`src/rtl/bpsk_pkg.sv`:
```
// ============================================================================
//  Module   : bpsk_pkg
//  Purpose  : Shared framing defaults and state enumeration for the BPSK
//             link blocks (data_send and packet_deframer).
//  Revision : 1.0
// ============================================================================
`default_nettype none

package bpsk_pkg;

    localparam int unsigned c_packet_size    = 16;
    localparam int unsigned c_sync_size      = 8;
    localparam logic [7:0]  c_sync_word      = 8'hA5;
    localparam int unsigned c_timeout_cycles = 64;

    typedef enum logic [0:0] {
        HUNT    = 1'b0,
        RECEIVE = 1'b1
    } deframer_state_e;

    // Width of a counter that must hold the values 0 .. n-1 (at least 1 bit).
    function automatic int unsigned cnt_width(input int unsigned n);
        return (n < 2) ? 1 : $clog2(n);
    endfunction

endpackage

`default_nettype wire

```
`src/rtl/packet_deframer_if.sv`:
```
// ============================================================================
//  Module   : packet_deframer_if
//  Purpose  : Bit-stream input, packet handshake and status bundle of the
//             packet deframer.
//  Revision : 1.0
// ============================================================================
`default_nettype none

interface packet_deframer_if #(
    parameter int unsigned PACKET_SIZE = bpsk_pkg::c_packet_size
);

    logic                   bit_in;
    logic                   bit_valid;
    logic [PACKET_SIZE-1:0] packet_out;
    logic                   packet_valid;
    logic                   packet_ready;
    logic                   locked;
    logic                   overrun;
    logic                   sync_lost;

    // Master: the receiver front end / packet consumer side.
    modport master (
        output bit_in,
        output bit_valid,
        output packet_ready,
        input  packet_out,
        input  packet_valid,
        input  locked,
        input  overrun,
        input  sync_lost
    );

    modport slave (
        input  bit_in,
        input  bit_valid,
        input  packet_ready,
        output packet_out,
        output packet_valid,
        output locked,
        output overrun,
        output sync_lost
    );

endinterface

`default_nettype wire

```
`src/rtl/packet_deframer_sync_detector.sv`:
```
// ============================================================================
//  Module   : sync_detector
//  Purpose  : Hunt shift register with saturating fill count; flags the bit
//             that completes the sync word.
//  Revision : 1.0
// ============================================================================
`default_nettype none

module sync_detector import bpsk_pkg::*; #(
    parameter int unsigned          SYNC_SIZE = c_sync_size,
    parameter logic [SYNC_SIZE-1:0] SYNC_WORD = c_sync_word
) (
    input  logic clk,
    input  logic rst,
    input  logic i_clear,
    input  logic i_shift_en,
    input  logic i_bit,
    output logic o_match
);

    localparam int unsigned        c_fill_w   = cnt_width(SYNC_SIZE + 1);
    localparam logic [c_fill_w-1:0] c_fill_max = c_fill_w'(SYNC_SIZE);

    logic [SYNC_SIZE-1:0] r_shift;
    logic [SYNC_SIZE-1:0] w_shift_next;
    logic [c_fill_w-1:0]  r_fill;
    logic [c_fill_w-1:0]  w_fill_next;

    // Match is judged on the register as it will be after this bit, so the
    // completing bit is consumed here and never reaches the payload.
    always_comb begin
        w_shift_next = {r_shift[SYNC_SIZE-2:0], i_bit};
        w_fill_next  = (r_fill == c_fill_max) ? r_fill : r_fill + c_fill_w'(1);
        o_match      = i_shift_en && (w_shift_next == SYNC_WORD) && (w_fill_next == c_fill_max);
    end

    always_ff @(posedge clk) begin
        if (rst || i_clear) begin
            r_shift <= '0;
            r_fill  <= '0;
        end else if (i_shift_en) begin
            r_shift <= w_shift_next;
            r_fill  <= w_fill_next;
        end
    end

endmodule

`default_nettype wire

```
`src/rtl/packet_deframer.sv`:
```
// ============================================================================
//  Module   : packet_deframer
//  Purpose  : Locks onto a sync word in a serial bit stream, assembles the
//             following payload and hands it out over a valid/ready slot.
//  Revision : 1.0
// ============================================================================
`default_nettype none

module packet_deframer import bpsk_pkg::*; #(
    parameter int unsigned          PACKET_SIZE    = c_packet_size,
    parameter int unsigned          SYNC_SIZE      = c_sync_size,
    parameter logic [SYNC_SIZE-1:0] SYNC_WORD      = c_sync_word,
    parameter int unsigned          TIMEOUT_CYCLES = c_timeout_cycles
) (
    input  logic             clock,
    input  logic             reset,
    packet_deframer_if.slave bus
);

    localparam int unsigned           c_cnt_w        = cnt_width(PACKET_SIZE);
    localparam int unsigned           c_to_w         = cnt_width(TIMEOUT_CYCLES + 1);
    localparam logic [c_cnt_w-1:0]    c_last_bit     = c_cnt_w'(PACKET_SIZE - 1);
    localparam logic [c_to_w-1:0]     c_timeout_last = c_to_w'(TIMEOUT_CYCLES - 1);

    deframer_state_e          r_state;
    deframer_state_e          w_state_next;
    logic [c_cnt_w-1:0]       r_bit_cnt;
    logic [c_to_w-1:0]        r_timeout_cnt;
    logic [PACKET_SIZE-1:0]   r_payload;
    logic [PACKET_SIZE-1:0]   w_payload_next;
    logic [PACKET_SIZE-1:0]   r_packet_out;
    logic                     r_packet_valid;
    logic                     r_locked;
    logic                     r_overrun;
    logic                     r_sync_lost;
    logic                     w_hunt_shift;
    logic                     w_match;
    logic                     w_complete;
    logic                     w_timeout;
    logic                     w_slot_free;
    logic                     w_load;

    sync_detector #(
        .SYNC_SIZE (SYNC_SIZE),
        .SYNC_WORD (SYNC_WORD)
    ) u_sync_detector (
        .clk        (clock),
        .rst        (reset),
        .i_clear    (r_state == RECEIVE),
        .i_shift_en (w_hunt_shift),
        .i_bit      (bus.bit_in),
        .o_match    (w_match)
    );

    always_ff @(posedge clock) begin
        if (reset) begin
            r_state <= HUNT;
        end else begin
            r_state <= w_state_next;
        end
    end

    // A bit arriving in the would-be timeout cycle wins over the timeout.
    always_comb begin
        w_state_next = r_state;
        w_hunt_shift = 1'b0;
        w_complete   = 1'b0;
        w_timeout    = 1'b0;
        case (r_state)
            HUNT: begin
                w_hunt_shift = bus.bit_valid;
                if (w_match) begin
                    w_state_next = RECEIVE;
                end
            end
            RECEIVE: begin
                if (bus.bit_valid) begin
                    if (r_bit_cnt == c_last_bit) begin
                        w_complete   = 1'b1;
                        w_state_next = HUNT;
                    end
                end else if (r_timeout_cnt == c_timeout_last) begin
                    w_timeout    = 1'b1;
                    w_state_next = HUNT;
                end
            end
            default: w_state_next = HUNT;
        endcase
    end

    // The slot counts as free when the held packet is consumed this very cycle.
    assign w_slot_free    = !r_packet_valid || bus.packet_ready;
    assign w_load         = w_complete && w_slot_free;
    assign w_payload_next = {r_payload[PACKET_SIZE-2:0], bus.bit_in};

    always_ff @(posedge clock) begin
        if (reset) begin
            r_bit_cnt      <= '0;
            r_timeout_cnt  <= '0;
            r_payload      <= '0;
            r_packet_out   <= '0;
            r_packet_valid <= 1'b0;
            r_locked       <= 1'b0;
            r_overrun      <= 1'b0;
            r_sync_lost    <= 1'b0;
        end else begin
            r_overrun   <= w_complete && !w_slot_free;
            r_sync_lost <= w_timeout;
            r_locked    <= (w_state_next == RECEIVE);

            if (r_state == RECEIVE) begin
                if (bus.bit_valid) begin
                    r_payload     <= w_payload_next;
                    r_bit_cnt     <= w_complete ? '0 : r_bit_cnt + c_cnt_w'(1);
                    r_timeout_cnt <= '0;
                end else if (w_timeout) begin
                    r_payload     <= '0;
                    r_bit_cnt     <= '0;
                    r_timeout_cnt <= '0;
                end else begin
                    r_timeout_cnt <= r_timeout_cnt + c_to_w'(1);
                end
            end else begin
                r_payload     <= '0;
                r_bit_cnt     <= '0;
                r_timeout_cnt <= '0;
            end

            if (w_load) begin
                r_packet_out   <= w_payload_next;
                r_packet_valid <= 1'b1;
            end else if (r_packet_valid && bus.packet_ready) begin
                r_packet_valid <= 1'b0;
            end
        end
    end

    assign bus.packet_out   = r_packet_out;
    assign bus.packet_valid = r_packet_valid;
    assign bus.locked       = r_locked;
    assign bus.overrun      = r_overrun;
    assign bus.sync_lost    = r_sync_lost;

endmodule

`default_nettype wire

```
`src/flat_wrapper.sv`:
```
// flat-port wrapper written by rule: the top's interface ports become plain ports
module packet_deframer_flat import bpsk_pkg::*;
#(
    parameter int unsigned          PACKET_SIZE    = c_packet_size,
    parameter int unsigned          SYNC_SIZE      = c_sync_size,
    parameter logic [SYNC_SIZE-1:0] SYNC_WORD      = c_sync_word,
    parameter int unsigned          TIMEOUT_CYCLES = c_timeout_cycles
)
  (clock, reset, bus_bit_in, bus_bit_valid, bus_packet_ready, bus_packet_out, bus_packet_valid, bus_locked, bus_overrun, bus_sync_lost);
  packet_deframer_if #(.PACKET_SIZE(PACKET_SIZE)) bus_i ();
  input  logic clock;
  input  logic reset;
  input wire logic [$bits(bus_i.bit_in)-1:0] bus_bit_in;
  input wire logic [$bits(bus_i.bit_valid)-1:0] bus_bit_valid;
  input wire logic [$bits(bus_i.packet_ready)-1:0] bus_packet_ready;
  output wire logic [$bits(bus_i.packet_out)-1:0] bus_packet_out;
  output wire logic [$bits(bus_i.packet_valid)-1:0] bus_packet_valid;
  output wire logic [$bits(bus_i.locked)-1:0] bus_locked;
  output wire logic [$bits(bus_i.overrun)-1:0] bus_overrun;
  output wire logic [$bits(bus_i.sync_lost)-1:0] bus_sync_lost;
  assign bus_i.bit_in = bus_bit_in;
  assign bus_i.bit_valid = bus_bit_valid;
  assign bus_i.packet_ready = bus_packet_ready;
  assign bus_packet_out = bus_i.packet_out;
  assign bus_packet_valid = bus_i.packet_valid;
  assign bus_locked = bus_i.locked;
  assign bus_overrun = bus_i.overrun;
  assign bus_sync_lost = bus_i.sync_lost;
  packet_deframer #(.PACKET_SIZE(PACKET_SIZE), .SYNC_SIZE(SYNC_SIZE), .SYNC_WORD(SYNC_WORD), .TIMEOUT_CYCLES(TIMEOUT_CYCLES)) u_core (.clock(clock), .reset(reset), .bus(bus_i));
endmodule
```
`config.mk`:
```
export PLATFORM = asap7
export DESIGN_NAME = packet_deframer_flat
export DESIGN_NICKNAME = d
export VERILOG_FILES = /design/src/rtl/bpsk_pkg.sv /design/src/rtl/packet_deframer_if.sv /design/src/rtl/packet_deframer_sync_detector.sv /design/src/rtl/packet_deframer.sv /design/src/flat_wrapper.sv
export SDC_FILE = /design/constraint.sdc
export NUM_CORES = 1
export LEC_CHECK = 0
export BUFFER_PORTS_ARGS = -buffer_cell BUFx2_ASAP7_75t_R
export CAP_MARGIN = 15
export CORE_MARGIN = 1.2
export CORE_UTILIZATION = 40
export CORNER = TC
export DETAILED_ROUTE_END_ITERATION = 10
export PLACE_DENSITY = 0.56
export SYNTH_ARGS = -nofsm -noshare
export SYNTH_HDL_FRONTEND = slang
export SYNTH_SLANG_ARGS = --single-unit
```
`constraint.sdc`:
```
# times in ps, capacitances in fF
create_clock -name clock -period 290 [get_ports clock]
set_input_delay 87 -clock clock [delete_from_list [all_inputs] [get_ports clock]]
set_output_delay 87 -clock clock [all_outputs]
set_load 10 [all_outputs]
```
==> results of run 1 <==
## registers in the layout, summed over array words and instances (netlist names)
signal	count
u_core.bus.locked	1
u_core.bus.overrun	1
u_core.bus.packet_out	16
u_core.bus.packet_valid	1
u_core.bus.sync_lost	1
u_core.r_bit_cnt	4
u_core.r_payload	15
u_core.r_timeout_cnt	7
u_core.u_sync_detector.r_fill	4
u_core.u_sync_detector.r_shift	7
## kinds of logic after synthesis
kind of cell,Yosys count,synth area share [%]
flip-flops,57,50.1
XOR/XNOR,2,0.967
AO/OA/AOI/OAI,55,19.1
AND/OR/NAND/NOR,69,19.3
buffers and inverters,62,10.5
## metrics by stage
stage	utilization [%]	total power, mW	hold slack, ps	instances
floorplan	-	0.259	62.0	245
global placement	45.1	0.262	63.3	327
detailed placement	45.1	0.262	64.4	327
CTS	48.4	0.529	45.7	343
global route	48.4	0.537	43.9	343
finish	48.4	0.527	46.6	343
## cell type report
| type | instances | area share, % |
|---|---|---|
| Tap cell | 66 | 4.95 |
| Timing Repair Buffer | 31 | 6.52 |
| Clock inverter | 1 | 0.300 |
| Inverter | 47 | 5.32 |
| Multi-Input combinational cell | 126 | 33.6 |
| Sequential cell | 57 | 42.7 |
| Clock buffer | 15 | 6.63 |
## per-layer routing
layer / global-route usage, % / vias to the layer above
M1: - / 896
M2: 12.3 / 1159
M3: 9.32 / 87
M4: 1.58 / 26
M5: 2.33 / 0
M6: 0 / 0
M7: 0 / -
## power by group through the flow
stage               Clock (mW)  Combinational (mW)  Sequential (mW)
floorplan                    0              0.0130            0.245
global placement             0              0.0155            0.246
detailed placement           0              0.0156            0.246
CTS                      0.277              0.0157            0.236
global route             0.285              0.0165            0.236
finish                   0.275              0.0156            0.236
## how the worst max path moves through the flow
stage	endpoint	slack, ps	cells after the start
after global routing	bus_locked	2	2
after CTS	bus_locked	10	2
final	bus_locked	12	2
after floorplan	u_core.bus.packet_out[10]$_SDFFE_PP0P_	30	6
after global placement	u_core.bus.packet_out[12]$_SDFFE_PP0P_	6	6
after detailed placement	u_core.bus.packet_out[13]$_SDFFE_PP0P_	6	6
## cell usage in the layout, fill, tap and decap left out
cell and n:
BUFx24 3, NOR2x2 2, AND3x1 10, BUFx6f 3, AO32x1 15, BUFx2 33, OR2x2 2, OR2x6 1
NOR2x1 4, AO21x1 5, AND2x2 5, NAND2x1 13, XOR2x2 1, OR3x1 23, OR5x1 2, INVx6 1
DFFHQNx1 57, OR4x1 2, AND3x2 1, XNOR2x2 1, BUFx3 4, AND5x1 1, BUFx10 3, AO22x1 1
OA21x2 4, OAI21x1 3, AND4x1 3, OA31x2 1, OA211x2 26, INVx1 46, INVx2 1
## tightest hold or removal path, stage by stage
cell	delay [ps]
BUFx2	16
OR4x1	17
INVx1	8
==> flow_results.xml, run 1 <==
<?xml version="1.0" encoding="UTF-8"?>
<metrics>
  <group name="detailed_routing">
    <metric name="m4_length" unit="um">33</metric>
    <metric name="dr_wl_m3" unit="um">246</metric>
    <metric name="via_density" unit="">6.32</metric>
    <metric name="drt_pass1_iterations" unit="">2</metric>
    <metric name="routed_wire_length_per_instance" unit="um">1.57</metric>
    <metric name="drc" unit="">0</metric>
    <metric name="routed_wire_length" unit="um">539</metric>
    <metric name="top_layer_used" unit="">M5</metric>
    <metric name="drtAntennaViolNets" unit="">0</metric>
    <metric name="vias" unit="">2168</metric>
    <metric name="drt-initial-drc-count" unit="">119</metric>
    <metric name="drt-m2-wl" unit="um">238</metric>
  </group>
  <group name="finish">
    <metric name="antenna_cells_inserted" unit="">0</metric>
    <metric name="final_nets" unit="">277</metric>
    <metric name="sequential_cell_area" unit="um^2">16.6</metric>
    <metric name="post_route_design_area" unit="um^2">38.9</metric>
    <metric name="fillerInstances" unit="">428</metric>
    <metric name="multi_input_area" unit="um^2">13.1</metric>
    <metric name="layout-drive-gt1-share" unit="%">33.2</metric>
    <metric name="flow.area_growth_from_synthesis" unit="%">17.4</metric>
  </group>
  <group name="worst_setup_path">
    <metric name="critical_path.reg2reg.endpoint" unit="">u_core.bus.packet_out[12]$_SDFFE_PP0P_</metric>
    <metric name="path_cells" unit="">INVx1 -&gt; BUFx2</metric>
    <metric name="reg2regPathDepth" unit="">5</metric>
    <metric name="ff2ff_setup_slack" unit="ps">28</metric>
    <metric name="crit_path_start" unit="">u_core.bus.locked$_SDFF_PP0_</metric>
    <metric name="r2r_start" unit="">u_core.r_bit_cnt[1]$_SDFFE_PP0P_</metric>
    <metric name="critical_path_required" unit="ps">203</metric>
    <metric name="worst-endpoint-arrival" unit="ps">191</metric>
    <metric name="critical_path.startpoint_type" unit="">register</metric>
    <metric name="critPathKind" unit="">reg2out</metric>
    <metric name="crit_path_max_incr_delay" unit="ps">73</metric>
    <metric name="endpoint_kind" unit="">output port</metric>
    <metric name="path_max_fanout" unit="">5</metric>
    <metric name="crit_buf_inv" unit="">2</metric>
    <metric name="cp_top_family" unit="">flip-flops</metric>
    <metric name="cell_with_the_largest_stage_delay_on_the_worst_path" unit="">DFFHQNx1</metric>
  </group>
  <group name="cts">
    <metric name="cts_hold_buf" unit="">0</metric>
    <metric name="setup_buffers_after_cts" unit="">0</metric>
    <metric name="worst_setup_hold_path_clk_slew" unit="ps">34</metric>
    <metric name="post_cts.resized_instances" unit="">0</metric>
    <metric name="cts_root_buffer" unit="">BUFx2</metric>
    <metric name="number_of_buffers_on_the_longest_clock_path" unit="">2</metric>
    <metric name="cts_inserted_buffers" unit="">9</metric>
    <metric name="clk-insertion-delay-late" unit="ps">62</metric>
    <metric name="cts.sink_count" unit="">57</metric>
    <metric name="ctsHtreeMaxLevel" unit="">3</metric>
    <metric name="cts_tree" unit="">built</metric>
  </group>
  <group name="floorplan">
    <metric name="fp.dieW" unit="um">11.5</metric>
    <metric name="chip_height" unit="um">11.5</metric>
    <metric name="ios" unit="">25</metric>
    <metric name="die_area" unit="um^2">132</metric>
    <metric name="initial_core_util" unit="%">41.3</metric>
    <metric name="rows" unit="">33</metric>
    <metric name="core" unit="um^2">80.4</metric>
  </group>
  <group name="global_routing">
    <metric name="globalRouteOverflowTotal" unit="">0</metric>
    <metric name="grt_pass1_vias" unit="">2015</metric>
    <metric name="grt_first_pass_wirelength" unit="um">902</metric>
    <metric name="grt_max_degree" unit="">34</metric>
    <metric name="grt_util_all_layers" unit="%">5.18</metric>
  </group>
  <group name="worst_hold_path">
    <metric name="hold-path-cell-count" unit="">3</metric>
    <metric name="hold_path.class" unit="">in2reg</metric>
    <metric name="hold_critical_path_endpoint" unit="">u_core.bus.sync_lost$_SDFF_PP0_</metric>
    <metric name="hold_path.startpoint" unit="">reset</metric>
  </group>
  <group name="power">
    <metric name="powerDensity" unit="nW/um^2">13500</metric>
    <metric name="clock_power_share" unit="%">52.3</metric>
    <metric name="leakage" unit="nW">36.7</metric>
    <metric name="total_switching_power" unit="uW">108</metric>
    <metric name="power_frac_comb" unit="%">3.0</metric>
    <metric name="switching_power_share_of_the_total" unit="%">20.4</metric>
    <metric name="flop_pwr_share" unit="%">44.8</metric>
    <metric name="internal_power" unit="uW">419</metric>
    <metric name="max-vdd-ir-drop" unit="uV">4180</metric>
  </group>
  <group name="synth">
    <metric name="avg_inst_size_synth" unit="um^2">0.135</metric>
    <metric name="syn-instance-count" unit="">245</metric>
    <metric name="synth_commonest_cells" unit="">57 x DFFHQNx1, 46 x INVx1, 26 x OA211x2, 23 x OR3x1, 15 x AO32x1</metric>
    <metric name="synth-warning-count" unit="">1</metric>
    <metric name="postSynthRegisterBits" unit="">57</metric>
    <metric name="yosysMostFrequentCell" unit="">DFFHQNx1</metric>
    <metric name="synthesis.nets" unit="">250</metric>
    <metric name="ys_dominant_reg_cell" unit="">DFFHQNx1</metric>
    <metric name="synth_area_leaders" unit="">DFFHQNx1 50%, OA211x2 9.1%, INVx1 6.1%, OR3x1 6.1%, AO32x1 5.3%</metric>
    <metric name="ys_seq_area_share" unit="%">50.1</metric>
    <metric name="synthDistinctLibCells" unit="">29</metric>
    <metric name="netlist_area" unit="um^2">33.2</metric>
    <metric name="postSynth.asyncResetShare" unit="%">0</metric>
    <metric name="yosys.area.top_type" unit="">DFFHQNx1</metric>
    <metric name="synth_top_cell_area_share" unit="%">50.1</metric>
  </group>
  <group name="outcome">
    <metric name="outcome" unit="">finished clean</metric>
  </group>
  <group name="timing">
    <metric name="hold_viol_final" unit="">0</metric>
    <metric name="max_clock_freq" unit="GHz">3.60</metric>
    <metric name="timing.final.crit_share" unit="%">95.8</metric>
    <metric name="final.setup.tns" unit="ps">0</metric>
    <metric name="final.setup.worst_slack" unit="ps">12.2</metric>
    <metric name="slew_worst_pin" unit="ps">72.9</metric>
    <metric name="finalSetupViolations" unit="">0</metric>
    <metric name="relSlewSlack" unit="%">77.2</metric>
    <metric name="clock-skew-final" unit="ps">5.56</metric>
    <metric name="slew_violations" unit="">0</metric>
    <metric name="grt_setup_unrepaired" unit="">false</metric>
    <metric name="final_period_minus_worst_setup_slack" unit="ps">278</metric>
  </group>
  <group name="placed_design">
    <metric name="post-dp-hpwl" unit="um">355</metric>
    <metric name="pre_cts_ws" unit="ps">6.13</metric>
    <metric name="placedInstanceArea" unit="um^2">36.2</metric>
    <metric name="globalplace.congestion" unit="">0.523</metric>
    <metric name="numPortBuffers" unit="">24</metric>
  </group>
  <group name="flow_run">
    <metric name="max_cap_violations" unit="">0</metric>
  </group>
</metrics>
Note: power is estimated with default switching activity, not from simulation.
==> run 2: changes to the inputs <==
- CTS_BUF_LIST: default -> BUFx16f_ASAP7_75t_R
==> flow_results.xml, run 2 (synthesis gave the netlist of run 1 again) <==
<?xml version="1.0" encoding="UTF-8"?>
<metrics>
  <group name="outcome">
    <metric name="outcome" unit="">finished clean</metric>
  </group>
  <group name="timing">
    <metric name="timing.final.crit_share" unit="%">88.2</metric>
    <metric name="clock-skew-final" unit="ps">3.23</metric>
    <metric name="final_period_minus_worst_setup_slack" unit="ps">256</metric>
    <metric name="slew_violations" unit="">0</metric>
    <metric name="final.setup.tns" unit="ps">0</metric>
    <metric name="relSlewSlack" unit="%">77.8</metric>
    <metric name="max_clock_freq" unit="GHz">3.91</metric>
    <metric name="hold_viol_final" unit="">0</metric>
    <metric name="grt_setup_unrepaired" unit="">false</metric>
    <metric name="final.setup.worst_slack" unit="ps">34.1</metric>
    <metric name="finalSetupViolations" unit="">0</metric>
    <metric name="slew_worst_pin" unit="ps">70.9</metric>
  </group>
  <group name="worst_setup_path">
    <metric name="crit_path_max_incr_delay" unit="ps">58</metric>
    <metric name="path_max_fanout" unit="">17</metric>
    <metric name="crit_buf_inv" unit="">1</metric>
    <metric name="ff2ff_setup_slack" unit="ps">34</metric>
    <metric name="r2r_start" unit="">u_core.r_bit_cnt[1]$_SDFFE_PP0P_</metric>
    <metric name="cell_with_the_largest_stage_delay_on_the_worst_path" unit="">DFFHQNx1</metric>
    <metric name="worst-endpoint-arrival" unit="ps">287</metric>
    <metric name="cp_top_family" unit="">simple AND/OR/NAND/NOR gates</metric>
    <metric name="path_cells" unit="">OR2x6 -&gt; OR5x1 -&gt; BUFx6f -&gt; NOR2x2 -&gt; OA211x2</metric>
    <metric name="critPathKind" unit="">reg2reg</metric>
    <metric name="reg2regPathDepth" unit="">5</metric>
    <metric name="critical_path.startpoint_type" unit="">register</metric>
    <metric name="critical_path_required" unit="ps">321</metric>
    <metric name="critical_path.reg2reg.endpoint" unit="">u_core.bus.packet_out[12]$_SDFFE_PP0P_</metric>
    <metric name="endpoint_kind" unit="">register</metric>
  </group>
  <group name="detailed_routing">
    <metric name="drc" unit="">0</metric>
    <metric name="drt-initial-drc-count" unit="">104</metric>
    <metric name="drtAntennaViolNets" unit="">0</metric>
    <metric name="vias" unit="">2134</metric>
    <metric name="routed_wire_length_per_instance" unit="um">1.58</metric>
    <metric name="drt_pass1_iterations" unit="">3</metric>
    <metric name="routed_wire_length" unit="um">541</metric>
    <metric name="via_density" unit="">6.22</metric>
  </group>
  <group name="finish">
    <metric name="fillerInstances" unit="">418</metric>
    <metric name="layout.core_utilization" unit="%">50.2</metric>
    <metric name="final_nets" unit="">277</metric>
    <metric name="layout.cells.most_common" unit="">DFFHQNx1</metric>
    <metric name="flow.area_growth_from_synthesis" unit="%">21.7</metric>
    <metric name="post_route_design_area" unit="um^2">40.4</metric>
    <metric name="antenna_cells_inserted" unit="">0</metric>
    <metric name="layout-drive-gt1-share" unit="%">33.2</metric>
    <metric name="layout_common_cells" unit="">57 x DFFHQNx1, 46 x INVx1, 26 x OA211x2</metric>
    <metric name="largest_register_ffs" unit="">16</metric>
  </group>
  <group name="power">
    <metric name="powerDensity" unit="nW/um^2">16500</metric>
    <metric name="switching_power_share_of_the_total" unit="%">19.8</metric>
    <metric name="clock_power_share" unit="%">61.4</metric>
    <metric name="total_switching_power" unit="uW">131</metric>
    <metric name="design_power_total" unit="uW">665</metric>
    <metric name="power_frac_comb" unit="%">2.4</metric>
    <metric name="leakage" unit="nW">39.3</metric>
    <metric name="max-vdd-ir-drop" unit="uV">4690</metric>
    <metric name="internal_power" unit="uW">533</metric>
    <metric name="flop_pwr_share" unit="%">36.3</metric>
  </group>
  <group name="global_routing">
    <metric name="grt_max_degree" unit="">34</metric>
    <metric name="grt_pass1_vias" unit="">2016</metric>
    <metric name="globalRouteOverflowTotal" unit="">0</metric>
    <metric name="grt_util_all_layers" unit="%">5.21</metric>
    <metric name="grt_first_pass_wirelength" unit="um">910</metric>
  </group>
  <group name="worst_hold_path">
    <metric name="hold_path.class" unit="">reg2reg</metric>
    <metric name="hold-path-cell-count" unit="">2</metric>
    <metric name="hold_path.startpoint" unit="">u_core.r_payload[14]$_SDFFE_PP0P_</metric>
    <metric name="hold_critical_path_endpoint" unit="">u_core.r_payload[14]$_SDFFE_PP0P_</metric>
  </group>
  <group name="floorplan">
    <metric name="initial_core_util" unit="%">41.3</metric>
    <metric name="fp.dieW" unit="um">11.5</metric>
    <metric name="die_area" unit="um^2">132</metric>
    <metric name="rows" unit="">33</metric>
    <metric name="ios" unit="">25</metric>
    <metric name="chip_height" unit="um">11.5</metric>
    <metric name="core" unit="um^2">80.4</metric>
  </group>
  <group name="flow_run">
    <metric name="max_cap_violations" unit="">0</metric>
  </group>
  <group name="cts">
    <metric name="cts.sink_count" unit="">57</metric>
    <metric name="clk-insertion-delay-late" unit="ps">46</metric>
    <metric name="cts_root_buffer" unit="">BUFx16f</metric>
    <metric name="cts_tree" unit="">built</metric>
    <metric name="cts_inserted_buffers" unit="">9</metric>
    <metric name="ctsHtreeMaxLevel" unit="">3</metric>
    <metric name="number_of_buffers_on_the_longest_clock_path" unit="">2</metric>
    <metric name="setup_buffers_after_cts" unit="">0</metric>
    <metric name="post_cts.resized_instances" unit="">0</metric>
    <metric name="cts_hold_buf" unit="">0</metric>
    <metric name="worst_setup_hold_path_clk_slew" unit="ps">10</metric>
  </group>
  <group name="placed_design">
    <metric name="placedInstanceArea" unit="um^2">36.2</metric>
    <metric name="globalplace.congestion" unit="">0.523</metric>
    <metric name="numPortBuffers" unit="">24</metric>
    <metric name="post-dp-hpwl" unit="um">355</metric>
    <metric name="pre_cts_ws" unit="ps">6.13</metric>
  </group>
</metrics>
-- run 2: cell count changes in the layout (fill, tap and decap cells not counted), sizes merged --
cell | previous run | this run
BUF | 46 | 43
INV | 48 | 51
-- run 2: worst max path at each step --
| stage | from | endpoint | cells past startpoint |
|---|---|---|---|
| 3_5_place_dp | bus_bit_valid | u_core.bus.packet_out[13]$_SDFFE_PP0P_ | 6 |
| 6_report | u_core.r_bit_cnt[1]$_SDFFE_PP0P_ | u_core.bus.packet_out[12]$_SDFFE_PP0P_ | 5 |
| 2_1_floorplan | bus_bit_valid | u_core.bus.packet_out[10]$_SDFFE_PP0P_ | 6 |
| 3_3_place_gp | bus_bit_valid | u_core.bus.packet_out[12]$_SDFFE_PP0P_ | 6 |
| 4_1_cts | u_core.bus.locked$_SDFF_PP0_ | bus_locked | 2 |
| 5_1_grt | u_core.r_bit_cnt[1]$_SDFFE_PP0P_ | u_core.bus.packet_out[12]$_SDFFE_PP0P_ | 5 |
-- run 2: area by class of cell --
| cell class | instances | area [um^2] | share of cell area [%] |
|---|---|---|---|
| Clock buffer | 12 | 3.85 | 9.54 |
| Clock inverter | 4 | 0.292 | 0.723 |
| Inverter | 47 | 2.07 | 5.13 |
| Multi-Input combinational cell | 126 | 13.1 | 32.4 |
| Sequential cell | 57 | 16.6 | 41.2 |
| Tap cell | 66 | 1.92 | 4.77 |
| Timing Repair Buffer | 31 | 2.54 | 6.29 |
-- run 2: metrics by stage --
step                hold WS [ps]  std cells
floorplan                   62.0        245
global placement            63.3        327
detailed placement          64.4        327
CTS                         64.5        343
global route                67.2        343
finish                      64.1        343
-- run 2: tightest hold or removal path: stages (launching register included) --
cell	delay, ps
DFFHQNx1	47
INVx1	10
AO32x1	20
-- run 2: power by group through the flow --
stage	Sequential [mW]	Clock (mW)	Combinational, mW
2_1_floorplan	0.245	0	0.0130
3_3_place_gp	0.246	0	0.0155
3_5_place_dp	0.246	0	0.0156
4_1_cts	0.241	0.411	0.0157
5_1_grt	0.241	0.419	0.0165
6_report	0.241	0.408	0.0156
-- run 2: per-layer routing --
metal	global-route usage (%)	wire (um)	vias to the layer above
M3	9.32	244	83
M7	0	0	-
M6	0	0	0
M4	1.67	36	24
M2	12.3	238	1131
M5	2.33	21	0
M1	-	-	896
==> run 3: changes to the inputs <==
- PLACE_DENSITY: 0.56 -> 0.55
- SYNTH_HIERARCHICAL: default -> 1
- SYNTH_MINIMUM_KEEP_SIZE: default -> 0
==> flow_results.xml, run 3 <==
<?xml version="1.0" encoding="UTF-8"?>
<metrics>
  <group name="outcome">
    <metric name="outcome" unit="">finished clean</metric>
  </group>
  <group name="placed_design">
    <metric name="globalplace.congestion" unit="">0.521</metric>
    <metric name="pre_cts_ws" unit="ps">9.38</metric>
    <metric name="numPortBuffers" unit="">24</metric>
    <metric name="post-dp-hpwl" unit="um">390</metric>
  </group>
  <group name="finish">
    <metric name="antenna_cells_inserted" unit="">0</metric>
    <metric name="layout_common_cells" unit="">57 x DFFHQNx1, 47 x INVx1, 26 x OA211x2</metric>
    <metric name="multi_input_area" unit="um^2">14.2</metric>
    <metric name="final_nets" unit="">289</metric>
    <metric name="sequential_cell_area" unit="um^2">16.6</metric>
    <metric name="flow.area_growth_from_synthesis" unit="%">20.1</metric>
    <metric name="layout-drive-gt1-share" unit="%">33.6</metric>
    <metric name="largest_register_ffs" unit="">16</metric>
    <metric name="layout.cells.most_common" unit="">DFFHQNx1</metric>
    <metric name="fillerInstances" unit="">448</metric>
  </group>
  <group name="global_routing">
    <metric name="globalRouteOverflowTotal" unit="">0</metric>
    <metric name="grt_first_pass_wirelength" unit="um">981</metric>
    <metric name="grt_max_degree" unit="">26</metric>
    <metric name="grt_util_all_layers" unit="%">5.61</metric>
    <metric name="grt_pass1_vias" unit="">2167</metric>
  </group>
  <group name="synth">
    <metric name="synth_simple_gate_area_share" unit="%">21.7</metric>
    <metric name="postSynth.asyncResetShare" unit="%">0</metric>
    <metric name="yosys.area_share.xor_xnor" unit="%">0.930</metric>
    <metric name="synthesis.nets" unit="">260</metric>
    <metric name="yosys.area.top_type" unit="">DFFHQNx1</metric>
    <metric name="synth_compound_area_share" unit="%">18.4</metric>
    <metric name="synth_area_leaders" unit="">DFFHQNx1 48%, OA211x2 8.8%, INVx1 6.0%, AO32x1 5.7%, OR5x1 5.7%</metric>
    <metric name="postSynthRegisterBits" unit="">57</metric>
    <metric name="synth-warning-count" unit="">34</metric>
    <metric name="synth-adder-area-share" unit="%">0</metric>
    <metric name="avg_inst_size_synth" unit="um^2">0.135</metric>
    <metric name="syn-instance-count" unit="">255</metric>
    <metric name="ys_seq_area_share" unit="%">48.2</metric>
    <metric name="synth_comb_area_leader" unit="">simple AND/OR/NAND/NOR gates</metric>
    <metric name="synth_top_cell_area_share" unit="%">48.2</metric>
    <metric name="synthDistinctLibCells" unit="">27</metric>
    <metric name="synth_commonest_cells" unit="">57 x DFFHQNx1, 47 x INVx1, 26 x OA211x2, 17 x AO32x1, 17 x OR5x1</metric>
    <metric name="netlist_area" unit="um^2">34.5</metric>
    <metric name="ys_dominant_reg_cell" unit="">DFFHQNx1</metric>
    <metric name="yosysMostFrequentCell" unit="">DFFHQNx1</metric>
  </group>
  <group name="detailed_routing">
    <metric name="routed_wire_length_per_instance" unit="um">1.67</metric>
    <metric name="drtAntennaViolNets" unit="">0</metric>
    <metric name="routed_wire_length" unit="um">594</metric>
    <metric name="vias" unit="">2347</metric>
    <metric name="drt_pass1_iterations" unit="">5</metric>
    <metric name="via_density" unit="">6.61</metric>
    <metric name="drt-initial-drc-count" unit="">75</metric>
    <metric name="drc" unit="">0</metric>
  </group>
  <group name="cts">
    <metric name="worst_setup_hold_path_clk_slew" unit="ps">9</metric>
    <metric name="ctsHtreeMaxLevel" unit="">3</metric>
    <metric name="clk-insertion-delay-late" unit="ps">46</metric>
    <metric name="cts_root_buffer" unit="">BUFx16f</metric>
    <metric name="cts_inserted_buffers" unit="">9</metric>
    <metric name="number_of_buffers_on_the_longest_clock_path" unit="">2</metric>
    <metric name="cts_tree" unit="">built</metric>
    <metric name="cts_hold_buf" unit="">0</metric>
    <metric name="cts.sink_count" unit="">57</metric>
  </group>
  <group name="timing">
    <metric name="slew_violations" unit="">0</metric>
    <metric name="clock-skew-final" unit="ps">3.13</metric>
    <metric name="final_period_minus_worst_setup_slack" unit="ps">267</metric>
    <metric name="final.setup.worst_slack" unit="ps">22.6</metric>
    <metric name="slew_worst_pin" unit="ps">100</metric>
    <metric name="grt_setup_unrepaired" unit="">false</metric>
    <metric name="timing.final.crit_share" unit="%">92.2</metric>
    <metric name="finalSetupViolations" unit="">0</metric>
    <metric name="max_clock_freq" unit="GHz">3.74</metric>
    <metric name="hold_viol_final" unit="">0</metric>
    <metric name="relSlewSlack" unit="%">68.7</metric>
  </group>
  <group name="worst_setup_path">
    <metric name="endpoint_kind" unit="">output port</metric>
    <metric name="critical_path.startpoint_type" unit="">register</metric>
    <metric name="critPathKind" unit="">reg2out</metric>
    <metric name="path_max_fanout" unit="">6</metric>
    <metric name="worst-endpoint-arrival" unit="ps">180</metric>
    <metric name="ff2ff_setup_slack" unit="ps">44</metric>
    <metric name="critical_path_required" unit="ps">203</metric>
  </group>
  <group name="power">
    <metric name="powerDensity" unit="nW/um^2">14800</metric>
    <metric name="design_power_total" unit="uW">612</metric>
    <metric name="leakage" unit="nW">39.1</metric>
    <metric name="max-vdd-ir-drop" unit="uV">5120</metric>
  </group>
  <group name="flow_run">
    <metric name="max_cap_violations" unit="">0</metric>
  </group>
  <group name="floorplan">
    <metric name="core" unit="um^2">82.3</metric>
    <metric name="chip_height" unit="um">11.7</metric>
    <metric name="rows" unit="">33</metric>
    <metric name="die_area" unit="um^2">137</metric>
    <metric name="initial_core_util" unit="%">41.9</metric>
    <metric name="fp.dieW" unit="um">11.7</metric>
    <metric name="ios" unit="">25</metric>
  </group>
  <group name="worst_hold_path">
    <metric name="hold_path.class" unit="">reg2reg</metric>
  </group>
</metrics>
-- run 3: changes by cell type after synthesis, moves of 3 or more --
cell    before  now
NOR2x1       4   10
AO21x1       5    2
NOR3x1       0    3
OR5x1        2   17
AND3x1      10    7
BUFx2       10   14
OR3x1       23    5
-- run 3: cell type report --
cell class                 count  area share, %
sequential                    57           40.1
multi-input combinational    131           34.3
clock buffer                  10           7.74
timing repair buffer          36           7.07
inverter                      49           5.24
tap                           66           4.64
clock inverter                 6          0.880
-- run 3: timing repair --
item,CTS,global route
endpoints found under the setup margin,1,0
gates resized for setup,1,0
setup buffers,1,0
-- run 3: worst max-delay path: stages (launching register included) --
cell,delay (ps)
DFFHQNx1,52
BUFx3,29
INVx1,18
BUFx3,34
-- run 3: path summary, 6_finish.rpt --
path                                           from  depth (start not counted)                           endpoint
setup / recovery       u_core/bus.locked$_SDFF_PP0_                          3                         bus_locked
hold reg to reg   u_core/r_payload[14]$_SDFFE_PP0P_                          2  u_core/r_payload[14]$_SDFFE_PP0P_
hold / removal    u_core/r_payload[14]$_SDFFE_PP0P_                          2  u_core/r_payload[14]$_SDFFE_PP0P_
setup reg to reg       u_core/bus.locked$_SDFF_PP0_                          7       u_core/bus.locked$_SDFF_PP0_
-- run 3: report_power, final --
group | switching [mW] | leakage, nW | internal [mW]
combinational | 0.00891 | 21.1 | 0.00632
clock | 0.114 | 5.45 | 0.241
sequential | 0.00284 | 12.5 | 0.239
total | 0.126 | 39.1 | 0.486
-- run 3: cells by family (layout without fill, tap and decap cells) --
kind of cell,after synthesis,in the layout
compound gates,54,54
buf+inv,67,101
xor+xnor,2,2
simple gates,75,75
flops,57,57
-- run 3: routing by layer --
metal  GRT usage, %  vias up  routed length, um
M5             2.91        0                 21
M4             2.00       23                 38
M7                0        -                  0
M6                0        0                  0
M1                -      968                  -
M3             10.5       91                281
M2             12.2     1265                253
-- run 3: per-stage QoR --
step	cells	hold slack [ps]	cell area [um^2]	utilization, %	TNS, ps
detailed placement	338	63.0	37.8	45.9	0
floorplan	255	61.7	34.9	-	-4.06
CTS	355	63.3	41.4	50.4	0
global route	355	64.6	41.4	50.4	0
global placement	338	62.4	37.8	45.9	0
finish	355	63.4	41.4	50.4	0
